**src/rtl/fpa_issue_stage.sv**
```systemverilog
// Issue stage for the FP adder: buffers tagged operand pairs, issues one per cycle, re-tags adder results.
// Latency: pair accepted at edge k issues after k+1; tagged result valid after k+ADD_LAT+2.
// Backpressure: in_ready drops only when the FIFO is full; no output backpressure. Optional FPA_CLASSIFY_EN.
module fpa_issue_stage #(
  parameter int DEPTH   = 4,
  parameter int ADD_LAT = 1,
  parameter int TAG_W   = 4
) (
  input  logic                     clk,
  input  logic                     rst,
  input  logic                     in_valid,
  output logic                     in_ready,
  input  logic [31:0]              in_a,
  input  logic [31:0]              in_b,
  input  logic [TAG_W-1:0]         in_tag,
  output logic [31:0]              number_A,
  output logic [31:0]              number_B,
  output logic                     issue_valid,
  input  logic [31:0]              number_out,
  output logic                     out_valid,
  output logic [31:0]              out_result,
  output logic [TAG_W-1:0]         out_tag,
  output logic [2:0]               out_class_a,
  output logic [2:0]               out_class_b,
  output logic [$clog2(DEPTH):0]   occupancy
);
  localparam int AW = $clog2(DEPTH);
  localparam int CW = AW + 1;

  typedef struct packed {
    logic [31:0]      a;
    logic [31:0]      b;
    logic [TAG_W-1:0] tag;
  } ent_t;

  // Sideband that travels alongside an issued pair until its result returns.
  typedef struct packed {
    logic             vld;
    logic [TAG_W-1:0] tag;
`ifdef FPA_CLASSIFY_EN
    logic [2:0]       cls_a;
    logic [2:0]       cls_b;
`endif
  } side_t;

`ifdef FPA_CLASSIFY_EN
  // 0 zero, 1 subnormal, 2 normal, 3 inf, 4 NaN; sign is ignored.
  function automatic logic [2:0] fp_class(input logic [31:0] v);
    logic [2:0] c;
    if (v[30:23] == 8'h00)      c = (v[22:0] == 23'd0) ? 3'd0 : 3'd1;
    else if (v[30:23] == 8'hFF) c = (v[22:0] == 23'd0) ? 3'd3 : 3'd4;
    else                        c = 3'd2;
    return c;
  endfunction
`endif

  ent_t                     mem_q [DEPTH];
  ent_t                     mem_d [DEPTH];
  ent_t                     head;
  logic [AW-1:0]            wr_ptr_q, wr_ptr_d, rd_ptr_q, rd_ptr_d;
  logic [CW-1:0]            count_q, count_d;
  logic                     push, pop;
  logic [31:0]              num_a_q, num_a_d, num_b_q, num_b_d;
  side_t                    iss_q, iss_d;
  side_t [ADD_LAT-1:0]      pipe_q, pipe_d;
  side_t                    out_q, out_d;
  logic [31:0]              res_q, res_d;

  // Full is taken from the registered count only; a same-cycle pop does not reopen the input.
  assign in_ready  = (count_q != CW'(DEPTH));
  assign push      = in_valid && in_ready;
  assign pop       = (count_q != '0);
  assign head      = mem_q[rd_ptr_q];
  assign occupancy = count_q;

  // FIFO storage, pointers and entry count.
  always_comb begin
    mem_d    = mem_q;
    wr_ptr_d = wr_ptr_q;
    rd_ptr_d = rd_ptr_q;
    count_d  = count_q + CW'(push) - CW'(pop);
    if (push) begin
      mem_d[wr_ptr_q] = '{a: in_a, b: in_b, tag: in_tag};
      wr_ptr_d        = wr_ptr_q + AW'(1);
    end
    if (pop) begin
      rd_ptr_d = rd_ptr_q + AW'(1);
    end
  end

  // Issue register: pop the head onto the adder inputs, hold operands when idle.
  always_comb begin
    num_a_d   = num_a_q;
    num_b_d   = num_b_q;
    iss_d     = iss_q;
    iss_d.vld = 1'b0;
    if (pop) begin
      num_a_d     = head.a;
      num_b_d     = head.b;
      iss_d.vld   = 1'b1;
      iss_d.tag   = head.tag;
`ifdef FPA_CLASSIFY_EN
      iss_d.cls_a = fp_class(head.a);
      iss_d.cls_b = fp_class(head.b);
`endif
    end
  end

  // Sideband delay line matched to the adder latency.
  always_comb begin
    pipe_d    = pipe_q;
    pipe_d[0] = iss_q;
    for (int i = 1; i < ADD_LAT; i++) begin
      pipe_d[i] = pipe_q[i-1];
    end
  end

  // Output register: capture the adder result when the delay-line tail is valid.
  always_comb begin
    out_d     = out_q;
    out_d.vld = 1'b0;
    res_d     = res_q;
    if (pipe_q[ADD_LAT-1].vld) begin
      out_d = pipe_q[ADD_LAT-1];
      res_d = number_out;
    end
  end

  // Control and datapath state with synchronous reset.
  always_ff @(posedge clk) begin
    if (rst) begin
      wr_ptr_q <= '0;
      rd_ptr_q <= '0;
      count_q  <= '0;
      num_a_q  <= '0;
      num_b_q  <= '0;
      iss_q    <= '0;
      pipe_q   <= '0;
      out_q    <= '0;
      res_q    <= '0;
    end else begin
      wr_ptr_q <= wr_ptr_d;
      rd_ptr_q <= rd_ptr_d;
      count_q  <= count_d;
      num_a_q  <= num_a_d;
      num_b_q  <= num_b_d;
      iss_q    <= iss_d;
      pipe_q   <= pipe_d;
      out_q    <= out_d;
      res_q    <= res_d;
    end
  end

  // Entry storage needs no reset: pointers and count define which entries are live.
  always_ff @(posedge clk) begin
    mem_q <= mem_d;
  end

  assign number_A    = num_a_q;
  assign number_B    = num_b_q;
  assign issue_valid = iss_q.vld;
  assign out_valid   = out_q.vld;
  assign out_result  = res_q;
  assign out_tag     = out_q.tag;
`ifdef FPA_CLASSIFY_EN
  assign out_class_a = out_q.cls_a;
  assign out_class_b = out_q.cls_b;
`else
  assign out_class_a = 3'd0;
  assign out_class_b = 3'd0;
`endif

endmodule
```
**config.mk**
```make
export PLATFORM = ihp-sg13g2
export DESIGN_NAME = fpa_issue_stage
export DESIGN_NICKNAME = d
export VERILOG_FILES = /design/src/rtl/fpa_issue_stage.sv
export SDC_FILE = /design/constraint.sdc
export NUM_CORES = 1
export LEC_CHECK = 0
export ABC_CLOCK_PERIOD_IN_PS = 1400
export BUFFER_PORTS_ARGS = -buffer_cell sg13g2_buf_4
export CAP_MARGIN = 20
export CORE_MARGIN = 30
export CORE_UTILIZATION = 30
export CTS_CLUSTER_DIAMETER = 30
export DETAILED_ROUTE_END_ITERATION = 16
export HOLD_SLACK_MARGIN = 0.12
export PLACE_DENSITY = 0.44
export SLEW_MARGIN = 20
export SYNTH_ARGS = -nofsm -noshare
export SYNTH_HDL_FRONTEND = slang
export SYNTH_SLANG_ARGS = --single-unit
```
**constraint.sdc**
```tcl
create_clock -name clk -period 1.4 [get_ports clk]
set_input_delay 0.07 -clock clk [delete_from_list [all_inputs] [get_ports clk]]
set_output_delay 0.07 -clock clk [all_outputs]
set_load 0.03 [all_outputs]
```
# After elaboration in Yosys (flattened, before gate mapping)
# Index checks and enable logic that the tools add are counted.
# totals
register_bits	390
latch_bits	0
ram_bits	0
mem_bits_ro	0
input_bits	103
elab_cells	45
memories	0
# op_classes
add_sub_neg	4
mul	0
div_mod_pow	0
magnitude_cmp	3
n_eq_ne	1
shifts	0
mux	8
bitwise	2
n_reduce_logical	3
# op_table
op	n
272-bit bitwise mux	1
68-bit 2-to-1 mux	3
68-bit binary-select mux with 2-bit select	1
68-bit demux with 2-bit select	1
5-bit 2-to-1 mux	2
3-bit greater-or-equal comparator (second input constant)	2
2-bit inverter with 3-bit output	2
2-bit by 1-bit adder with 2-bit output (second input constant)	2
3-bit by 1-bit adder with 3-bit output	1
3-bit by 1-bit < comparator with 1-bit output (second input constant)	1
3-bit != test (second input constant)	1
3-bit nonzero test	1
3-bit by 1-bit subtractor with 3-bit output	1
1-bit logical AND	2

# Logic depth before layout (Yosys ltp)
# Gate-level depths: netlist of the first run.
# depth
depth_word	6
depth_mapped	7

# Least setup slack after synthesis of the first run
# OpenSTA, ideal clock, no wires.
# synth_path
path_kind	register to register
startpoint	reg count_q[0], in the netlist occupancy[0]
endpoint	reg mem_q[47] (netlist name)
setup_ns	0.122
t_arrival_ns	1.088
t_required_ns	1.278
path_slack_ns	0.190
stages_incl_launch_ff	8
period_less_slack_ns	1.210
cell_sequence	dfrbpq_1 > nor2_2 > a21oi_2 > and3_1 > buf_8 > buf_16 > buf_8 > mux2_1
# synth_via
elab_chain_len	2
# synth_rtl
item	line	text
start, declared	61	logic [CW-1:0] count_q, count_d;
start signal, assigned	144	count_q <= count_d;
3-bit != test	70	assign in_ready = (count_q != CW'(DEPTH));
1-bit logical AND	71	assign push = in_valid && in_ready;
end signal, assigned	156	mem_q <= mem_d;
end, declared	57	ent_t mem_q [DEPTH];
# Every way passes these cells.
# A chain may end at the register's enable or synchronous reset.

# Worst setup path after layout of the first run
# layout_path
startpoint	reg count_q[0], in the netlist occupancy[0]
endpoint	reg mem_q[219] (netlist name)
# Same word-level chain as after synthesis.

==> results.py, run 1 <==
metrics = {
    "synthesis": {
        "synth.most_common_cell": "dfrbpq_1",
        "netlist_top_cells_area": "dfrbpq_1 63%, mux2_1 16%, mux4_1 8.5%",
        "yosys_warnings": 1,
        "ys_seq_elements": 390,
        "synthTopCellsByCount": "390 x dfrbpq_1, 263 x mux2_1, 72 x inv_1",
        "ys.flop_type": "dfrbpq_1",
        "syn_area_mm2": 0.03052,
        "postSynthAreaPerCell_um2": 27.90,
        "synth_top_area_frac": 0.6260,
        "syn_inst": 1094,
        "synth_top_cell_by_area": "dfrbpq_1",
        "ys_seq_area_frac": 0.6260,
        "ys_types": 28,
    },
    "clock_tree": {
        "cts_tree": "done",
        "clkLatencyLatePin_ns": 0.39,
        "clk_path_buf_depth": 4,
        "cts_htree_levels": 5,
        "cts.sinks": 390,
        "root_buffer": "buf_16",
        "cts_buffers": 190,
        "clkSlewWorstSetupHoldPaths_ns": 0.02,
    },
    "global_routing": {
        "antenna_found_initial": 0,
        "grt_usage": 0.05834,
        "overflow": 0,
        "grt_start_max_net_pins": 17,
        "grt_pass1_wl_um": 94250,
        "grt_pass1_vias": 12300,
    },
    "flow_run": {
        "cap_violations": 0,
    },
    "placed_design": {
        "dpl.hpwl_um": 46360,
        "port_buffers": 208,
        "gp_congestion": 0.5026,
    },
    "power_and_ir_drop": {
        "p_leak_nw": 3838,
        "ir_worst_vdd_mv": 16.34,
        "power_density_mw_per_mm2": 1078,
        "fin_total_pwr_mw": 51.62,
    },
    "critical_path": {
        "critical_path.endpoint_type": "flip-flop",
        "worstPathRequired_ns": 1.68,
        "critPathKind": "flip-flop to flip-flop",
        "start_kind": "flip-flop",
        "critPathMaxFanout": 7,
        "rr_startpoint": "occupancy[0]$_SDFF_PP0_",
        "reg2regPathDepth": 7,
        "crit_arrival_ns": 1.56,
        "rrSetupSlack_ns": 0.12,
        "regToRegEndpoint": "mem_q[219]$_DFFE_PP_",
    },
    "timing": {
        "skew_ns": 0.009153,
        "finalSetupTns_ns": 0,
        "rsz0062_at_grt": "no",
        "layout_min_cycle_time_ns": 1.283,
        "fmax_mhz": 779.6,
        "maxSlewHeadroom": 0.9078,
        "fin_crit_sh": 0.9162,
        "slew_violations": 0,
        "finalHoldViolCount": 0,
        "finalSetupViolations": 0,
        "worst_pin_slew_ns": 0.2312,
        "drv_fanout": 1,
    },
    "worst_hold_path": {
        "hold_path_depth": 4,
        "hold_class": "primary input to flip-flop",
        "hold_start": "number_out[20]",
        "min_to": "out_result[20]$_SDFFE_PP0P_",
    },
    "route": {
        "drtIter0Drc": 286,
        "drc_errors": 0,
        "wl_per_cell_um": 29.49,
        "wirelength_um": 63320,
        "drtAntennaViolNets": 0,
        "firstDrtPassIters": 4,
        "routed-via-count": 10720,
        "viasPerCell": 4.993,
    },
    "finish": {
        "n_antenna_cell": 0,
        "drive_above_1_share": 0.2427,
        "final_nets": 2151,
        "finish.utilization": 0.4731,
        "area_growth_syn_to_layout_pct": 56.84,
    },
    "floorplan": {
        "ios": 215,
        "die-area_mm2": 0.1436,
        "die_h_um": 379.0,
        "fp.dieW_um": 379.0,
        "start_util": 0.3016,
        "rows": 84,
        "nWellTaps": 0,
        "coreArea_mm2": 0.1012,
    },
    "status": {
        "outcome": "finished with violations",
        "failed_checks": "fanout limit",
    },
}
==> worst max-delay path: stages (launching register included) <==
cell      delay (ns)
dfrbpq_1        0.22
nor2_2          0.11
a21oi_2         0.13
nand3_1         0.10
buf_4           0.11
buf_4           0.12
buf_1           0.18
mux2_1          0.20
==> final cells by class <==
class / count / area [µm²]
Fill cell: 5521 / 53330
Clock inverter: 78 / 469.9
Timing Repair Buffer: 451 / 6078
Inverter: 72 / 391.9
Multi-Input combinational cell: 547 / 9509
Sequential cell: 390 / 19110
Clock buffer: 213 / 9444
Tie cell: 396 / 2874
==> logic make-up (layout without fill, tap and decap cells) <==
group                     after synthesis  in the layout  share of synthesized area
DFF                                   390            390                     0.6260
muxes                                 340            340                     0.2471
xor gates and xnor gates                3              3                   0.001427
AOI/OAI and AO/OA                     109            109                    0.03665
and+or+nand+nor                        95             95                    0.02628
buffers and inverters                 155            814                    0.06206
other                                   2            396                  0.0004756
==> state kept, by name, summed over array words and instances, names as in the netlist <==
name	flops
mem_q	272
number_A	32
number_B	32
out_result	32
pipe_q	5
iss_q	4
out_tag	4
occupancy	3
rd_ptr_q	2
wr_ptr_q	2
issue_valid	1
out_valid	1
==> metrics by stage <==
stage | worst slack, ns | std cells | hold WS (ns) | area [µm²]
after global routing | 0.004092 | 2147 | 0.1737 | 47870
after floorplan | 0.1902 | 1488 | 0.1758 | 33380
after CTS | 0.03406 | 2145 | 0.1643 | 47840
final | 0.1173 | 2147 | 0.2385 | 47870
after detailed placement | -0.04420 | 1743 | 0.2495 | 36110
after global placement | -0.03097 | 1743 | 0.2470 | 36110
==> worst max path at each step <==
| stage | from | endpoint | slack, ns | depth (start not counted) |
|---|---|---|---|---|
| 2_1_floorplan | occupancy[0]$_SDFF_PP0_ | mem_q[47]$_DFFE_PP_ | 0.19 | 7 |
| 3_3_place_gp | occupancy[0]$_SDFF_PP0_ | mem_q[209]$_DFFE_PP_ | -0.03 | 6 |
| 3_5_place_dp | occupancy[0]$_SDFF_PP0_ | mem_q[267]$_DFFE_PP_ | -0.04 | 6 |
| 4_1_cts | occupancy[0]$_SDFF_PP0_ | mem_q[235]$_DFFE_PP_ | 0.03 | 7 |
| 5_1_grt | occupancy[0]$_SDFF_PP0_ | mem_q[217]$_DFFE_PP_ | 0.004 | 7 |
| 6_report | occupancy[0]$_SDFF_PP0_ | mem_q[219]$_DFFE_PP_ | 0.12 | 7 |
==> cells in the final DEF, fill, tap and decap left out, drive strengths merged <==
cell,n
buf,554
dfrbpq,390
tiehi,390
mux2,272
inv,150
dlygate4sd3,110
mux4,68
a22oi,68
a21oi,39
nand2,37
nand2b,36
nor2b,9
tielo,6
nor2,6
nand3,3
xnor2,3
nor3,3
and3,1
o21ai,1
a21o,1
==> repair_timing <==
item,CTS,global route
gates cloned,0,0
pin swaps,1,3
hold buffers,110,0
gates resized for setup,0,6
endpoints found under the hold margin,319,0
setup buffers,1,2
setup endpoints to repair,12,64
==> layer usage <==
metal | vias to the layer above | GRT usage | wire length, µm
Metal5 | - | 0 | 0
Metal4 | 0 | 0 | 180
Metal3 | 36 | 0.1012 | 29330
Metal2 | 4724 | 0.1351 | 33800
Metal1 | 5961 | - | -
==> report_power, final <==
group	switching [mW]	total (mW)	internal, mW
logic	1.44	3.93	2.49
registers	0.895	19.5	18.6
clock network	6.50	28.2	21.7
Note: power is estimated with default switching activity, not from simulation.
==> run 2, diff against run 1 <==
--- a/config.mk
+++ b/config.mk
@@ -9,11 +9,11 @@
 export BUFFER_PORTS_ARGS = -buffer_cell sg13g2_buf_4
 export CAP_MARGIN = 20
 export CORE_MARGIN = 30
-export CORE_UTILIZATION = 30
+export CORE_UTILIZATION = 38
 export CTS_CLUSTER_DIAMETER = 30
 export DETAILED_ROUTE_END_ITERATION = 16
 export HOLD_SLACK_MARGIN = 0.12
-export PLACE_DENSITY = 0.44
+export PLACE_DENSITY = 0.54
 export SLEW_MARGIN = 20
 export SYNTH_ARGS = -nofsm -noshare
 export SYNTH_HDL_FRONTEND = slang
==> results.py, run 2 (same netlist as run 1, synthesis figures left out) <==
metrics = {
    "critical_path": {
        "crit_arrival_ns": 1.54,
        "cp_num_buf_inv": 2,
        "critical_path.endpoint_type": "flip-flop",
        "critPathMaxFanout": 7,
        "cpMaxStageDelayCell": "dfrbpq_1",
        "start_kind": "flip-flop",
        "crit_chain": "nor2_2 -> a21oi_2 -> and3_2 -> buf_2 -> buf_1 -> mux2_1",
        "cp_slowest_stage_delay_ns": 0.22,
        "critPathKind": "flip-flop to flip-flop",
        "worstPathRequired_ns": 1.67,
        "crit_family": "buffers and inverters",
    },
    "route": {
        "viasPerCell": 4.963,
        "wirelength_um": 59170,
        "drc_errors": 0,
        "wl_per_cell_um": 28.02,
        "drtAntennaViolNets": 0,
        "drtIter0Drc": 325,
        "firstDrtPassIters": 4,
        "routed-via-count": 10480,
    },
    "power_and_ir_drop": {
        "p_comb_frac": 0.081,
        "power_density_mw_per_mm2": 1036,
        "power_frac_seq": 0.402,
        "ir_worst_vdd_mv": 37.42,
        "intPower_mw": 40.15,
        "p_leak_nw": 2520,
        "clkPwrFrac": 0.517,
        "p_sw_frac": 0.1702,
        "fin_total_pwr_mw": 48.39,
        "power.switching_mw": 8.234,
    },
    "timing": {
        "drv_fanout": 1,
        "finalSetupViolations": 0,
        "slew_violations": 0,
        "skew_ns": 0.01251,
        "layout_setup_ws_ns": 0.1294,
        "finalSetupTns_ns": 0,
        "fin_crit_sh": 0.9076,
        "worst_pin_slew_ns": 0.2608,
        "finalHoldViolCount": 0,
        "maxSlewHeadroom": 0.8960,
        "layout_min_cycle_time_ns": 1.271,
        "rsz0062_at_grt": "no",
        "fmax_mhz": 787.0,
    },
    "floorplan": {
        "die-area_mm2": 0.1179,
        "fp.dieW_um": 343.4,
        "ios": 215,
        "die_h_um": 343.4,
        "rows": 74,
        "coreArea_mm2": 0.07908,
        "nWellTaps": 0,
        "start_util": 0.3860,
    },
    "clock_tree": {
        "clkLatencyLatePin_ns": 0.39,
        "cts_htree_levels": 5,
        "clk_path_buf_depth": 4,
        "root_buffer": "buf_16",
        "clkSlewWorstSetupHoldPaths_ns": 0.02,
        "cts.sinks": 390,
        "cts_buffers": 175,
        "cts_tree": "done",
    },
    "placed_design": {
        "dpl.hpwl_um": 43070,
        "gp_congestion": 0.5119,
        "dp_slack_ns": 0.05890,
        "dp.cells": 1745,
        "port_buffers": 208,
    },
    "global_routing": {
        "grt_pass1_wl_um": 88930,
        "grt_start_max_net_pins": 17,
        "overflow": 0,
        "grt_pass1_vias": 12100,
        "antenna_found_initial": 0,
        "grt_usage": 0.06632,
    },
    "finish": {
        "area_growth_syn_to_layout_pct": 52.95,
        "nFillCells": 3790,
        "top_register": "mem_q",
        "n_antenna_cell": 0,
        "largest_reg_flops": 272,
        "finish.utilization": 0.5904,
        "fin_cells": 2112,
        "drive_above_1_share": 0.2372,
        "final_cell_mix": "390 x dfrbpq_1, 390 x tiehi, 263 x mux2_1",
        "final_nets": 2136,
    },
    "status": {
        "failed_checks": "fanout limit",
        "outcome": "finished with violations",
    },
    "flow_run": {
        "cap_violations": 0,
    },
    "worst_hold_path": {
        "hold_class": "primary input to flip-flop",
    },
}
-- run 2: cell count changes in the layout (fill, tap and decap cells not counted), sizes merged --
cell	change
inv	-10
buf	-21
dlygate4sd3	-4
-- run 2: cell type report --
type / instances / area (µm²) / share of cell area
inverters: 72 / 391.9 / 0.008395
clock inverters: 68 / 433.6 / 0.009288
clock buffers: 188 / 8288 / 0.1775
multi-input cells: 547 / 9509 / 0.2037
tie cells: 396 / 2874 / 0.06156
flip-flops and latches: 390 / 19110 / 0.4092
repair buffers: 451 / 6084 / 0.1303
-- run 2: power groups by stage --
| stage | clock (mW) | combinational (mW) | sequential (mW) |
|---|---|---|---|
| after floorplan | 0 | 2.66 | 19.4 |
| after global placement | 0 | 3.68 | 19.6 |
| after detailed placement | 0 | 3.71 | 19.6 |
| after CTS | 25.3 | 3.95 | 19.5 |
| after global routing | 25.9 | 4.25 | 19.7 |
| final | 25.0 | 3.90 | 19.5 |
-- run 2: worst register-to-register path, stage by stage, from the launching register on --
cell      delay [ns]
dfrbpq_1        0.22
nor2_2          0.07
a21oi_2         0.13
and3_2          0.20
buf_2           0.13
buf_1           0.19
mux2_1          0.20
-- run 2: routing by layer --
layer   vias to the layer above  wire length [µm]  track usage
Metal1                     5913                 -            -
Metal2                     4548             33060       0.1605
Metal4                        0                63            0
Metal3                       20             26050       0.1096
Metal5                        -                 0            0
-- run 2: metrics by stage --
stage / cell area [µm²] / hold WS [ns]
2_1_floorplan: 33380 / 0.1758
6_report: 46690 / 0.2431
4_1_cts: 46620 / 0.1638
3_5_place_dp: 36170 / 0.2464
5_1_grt: 46690 / 0.1658
3_3_place_gp: 36150 / 0.2448
-- run 2: final timing paths --
| check | startpoint | endpoint | slack [ns] | cells after the start |
|---|---|---|---|---|
| setup / recovery | occupancy[1]$_SDFF_PP0_ | mem_q[49]$_DFFE_PP_ | 0.13 | 6 |
| hold / removal | number_out[14] | out_result[14]$_SDFFE_PP0P_ | 0.24 | 4 |
| setup reg to reg | occupancy[1]$_SDFF_PP0_ | mem_q[49]$_DFFE_PP_ | 0.13 | 6 |
| hold reg to reg | iss_q[3]$_SDFFE_PP0P_ | pipe_q[3]$_SDFF_PP0_ | 0.27 | 1 |
-- run 2: repair_timing --
item / in CTS / in global routing
endpoints found under the setup margin: 0 / 94
hold endpoints to repair: 321 / 0
hold buffers: 106 / 0
setup buffers: 0 / 5
resized for setup: 0 / 6
==> run 3, diff against run 2 <==
--- a/config.mk
+++ b/config.mk
@@ -5,6 +5,7 @@
 export SDC_FILE = /design/constraint.sdc
 export NUM_CORES = 1
 export LEC_CHECK = 0
+export ABC_AREA = 1
 export ABC_CLOCK_PERIOD_IN_PS = 1400
 export BUFFER_PORTS_ARGS = -buffer_cell sg13g2_buf_4
 export CAP_MARGIN = 20
@@ -13,7 +14,7 @@
 export CTS_CLUSTER_DIAMETER = 30
 export DETAILED_ROUTE_END_ITERATION = 16
 export HOLD_SLACK_MARGIN = 0.12
-export PLACE_DENSITY = 0.54
+export PLACE_DENSITY = 0.53
 export SLEW_MARGIN = 20
 export SYNTH_ARGS = -nofsm -noshare
 export SYNTH_HDL_FRONTEND = slang
==> results.py, run 3 <==
metrics = {
    "placed_design": {
        "gp_congestion": 0.5402,
        "dpl.hpwl_um": 60340,
        "port_buffers": 208,
    },
    "finish": {
        "n_antenna_cell": 0,
        "final_nets": 3386,
        "final_cell_mix": "716 x nand2_1, 418 x nor2_1, 390 x dfrbpq_1, 390 x tiehi, 226 x buf_4",
        "final_common_cell": "nand2_1",
        "largest_reg_flops": 272,
        "top_register": "mem_q",
        "drive_above_1_share": 0.1636,
        "area_growth_syn_to_layout_pct": 47.11,
    },
    "route": {
        "drtAntennaViolNets": 0,
        "firstDrtPassIters": 4,
        "wl_per_cell_um": 23.86,
        "route.metal3.wl_um": 37750,
        "drc_errors": 0,
        "dr_wl_metal4_um": 492,
        "routed-via-count": 16600,
        "viasPerCell": 4.931,
        "wirelength_um": 80320,
        "drtIter0Drc": 525,
        "drt-metal2-wl_um": 42080,
    },
    "clock_tree": {
        "cts_tree": "done",
        "cts.sinks": 390,
        "clkLatencyLatePin_ns": 0.40,
        "cts_htree_levels": 5,
        "cts_buffers": 180,
        "root_buffer": "buf_16",
        "clkSlewWorstSetupHoldPaths_ns": 0.02,
        "clk_path_buf_depth": 4,
    },
    "floorplan": {
        "fp.dieW_um": 364.3,
        "coreArea_mm2": 0.09188,
        "start_util": 0.3830,
        "nWellTaps": 0,
        "rows": 80,
        "die-area_mm2": 0.1327,
        "ios": 215,
        "die_h_um": 364.3,
    },
    "timing": {
        "layout_min_cycle_time_ns": 1.298,
        "drv_fanout": 1,
        "rsz0062_at_grt": "no",
        "fin_crit_sh": 0.9274,
        "finalSetupViolations": 0,
        "maxSlewHeadroom": 0.9065,
        "slew_violations": 0,
        "worst_pin_slew_ns": 0.2345,
        "finalSetupTns_ns": 0,
        "finalHoldViolCount": 0,
        "skew_ns": 0.01954,
        "fmax_mhz": 770.2,
        "hold_ws_ns": 0.2161,
    },
    "global_routing": {
        "overflow": 0,
        "grt_usage": 0.07927,
        "antenna_found_initial": 0,
        "grt_pass1_vias": 17830,
        "grt_start_max_net_pins": 17,
        "grt_pass1_wl_um": 123000,
    },
    "synthesis": {
        "postSynthAreaPerCell_um2": 15.36,
        "synthTopCellsByCount": "716 x nand2_1, 418 x nor2_1, 390 x dfrbpq_1",
        "syn_inst": 2292,
        "synthMuxAreaShare": 0,
        "synth_xor_area_frac": 0.0004124,
        "ys_types": 23,
        "synth_top_area_frac": 0.5429,
        "syn_area_mm2": 0.03519,
        "synth.most_common_cell": "nand2_1",
        "synth-compound-area-share": 0.03727,
        "synth_comb_area_leader": "simple AND/OR/NAND/NOR gates",
        "ys_seq_area_frac": 0.5429,
        "synth_top_cell_by_area": "dfrbpq_1",
        "netlist_top_cells_area": "dfrbpq_1 54%, nand2_1 15%, nor2_1 8.6%",
        "synthSimpleGateAreaFrac": 0.3392,
        "ys.flop_type": "dfrbpq_1",
        "yosys_warnings": 1,
        "ys_seq_elements": 390,
    },
    "critical_path": {
        "critPathKind": "flip-flop to flip-flop",
        "cp_slowest_stage_delay_ns": 0.21,
        "worstPathRequired_ns": 1.67,
        "critical_path.endpoint_type": "flip-flop",
        "crit_chain": "nor2_2 -> a21oi_2 -> buf_4 -> buf_2 -> buf_1 -> nand3_1 -> nand2_1",
        "cpMaxStageDelayCell": "dfrbpq_1",
        "cp_num_buf_inv": 3,
        "crit_family": "buffers and inverters",
        "critPathMaxFanout": 8,
        "start_kind": "flip-flop",
        "crit_arrival_ns": 1.57,
    },
    "worst_hold_path": {
        "hold_class": "primary input to flip-flop",
    },
    "power_and_ir_drop": {
        "power_density_mw_per_mm2": 938.6,
        "ir_worst_vdd_mv": 30.35,
        "p_leak_nw": 2941,
    },
    "flow_run": {
        "cap_violations": 0,
    },
    "status": {
        "failed_checks": "fanout limit",
        "outcome": "finished with violations",
    },
}
-- run 3: metal layers --
layer,vias up,track usage,share of wire
Metal5,-,0,0
Metal4,0,0,0.0061
Metal3,111,0.1386,0.47
Metal2,7251,0.1822,0.52
Metal1,9239,-,-
-- run 3: area by class of cell --
type / instances / area [µm²]
Tie cell: 396 / 2874
Inverter: 43 / 241.3
Multi-Input combinational cell: 1678 / 13270
Clock inverter: 67 / 401.0
Timing Repair Buffer: 594 / 7209
Clock buffer: 199 / 8678
Sequential cell: 390 / 19110
Fill cell: 5023 / 40110
-- run 3: cells by family (layout without fill, tap and decap cells) --
group,Yosys count,in the layout
flops,390,390
other cells,2,396
simple gates,1533,1533
xor+xnor,1,1
buf+inv,222,903
compound gates,144,144
-- run 3: final timing paths --
check / depth (start not counted) / from / slack [ns] / to
worst max-delay path: 7 / occupancy[0]$_SDFF_PP0_ / 0.10 / mem_q[187]$_DFFE_PP_
worst min-delay path: 3 / rst / 0.22 / pipe_q[4]$_SDFF_PP0_
worst max register to register: 7 / occupancy[0]$_SDFF_PP0_ / 0.10 / mem_q[187]$_DFFE_PP_
worst min register to register: 1 / iss_q[2]$_SDFFE_PP0P_ / 0.27 / pipe_q[2]$_SDFF_PP0_
-- run 3: power breakdown --
group	total (mW)	internal, mW	switching (mW)
Sequential	18.6	17.9	0.696
Clock	26.1	19.9	6.18
Combinational	3.87	1.75	2.12
-- run 3: what timing repair did --
| action | 4_1_cts | 5_1_grt |
|---|---|---|
| hold buffers | 102 | 0 |
| hold endpoints to repair | 318 | 0 |
| gates resized for setup | 0 | 1 |
| setup endpoints to repair | 0 | 1 |
| setup buffers | 0 | 0 |
-- run 3: stage by stage --
step | instance area [µm²] | cells | total power, mW | util | setup slack (ns)
floorplan | 38050 | 2686 | 21.05 | - | 0.3194
global placement | 41030 | 2999 | 22.29 | 0.4465 | 0.1424
detailed placement | 41030 | 2999 | 22.38 | 0.4465 | 0.08640
CTS | 51770 | 3367 | 48.83 | 0.5635 | 0.06833
global route | 51770 | 3367 | 50.13 | 0.5635 | 0.007142
finish | 51770 | 3367 | 48.59 | 0.5635 | 0.1017
-- run 3: worst register-to-register path, stage delays in order (launching register included) --
cell      delay, ns
dfrbpq_1       0.21
nor2_2         0.08
a21oi_2        0.19
buf_4          0.21
buf_2          0.14
buf_1          0.18
nand3_1        0.10
nand2_1        0.06
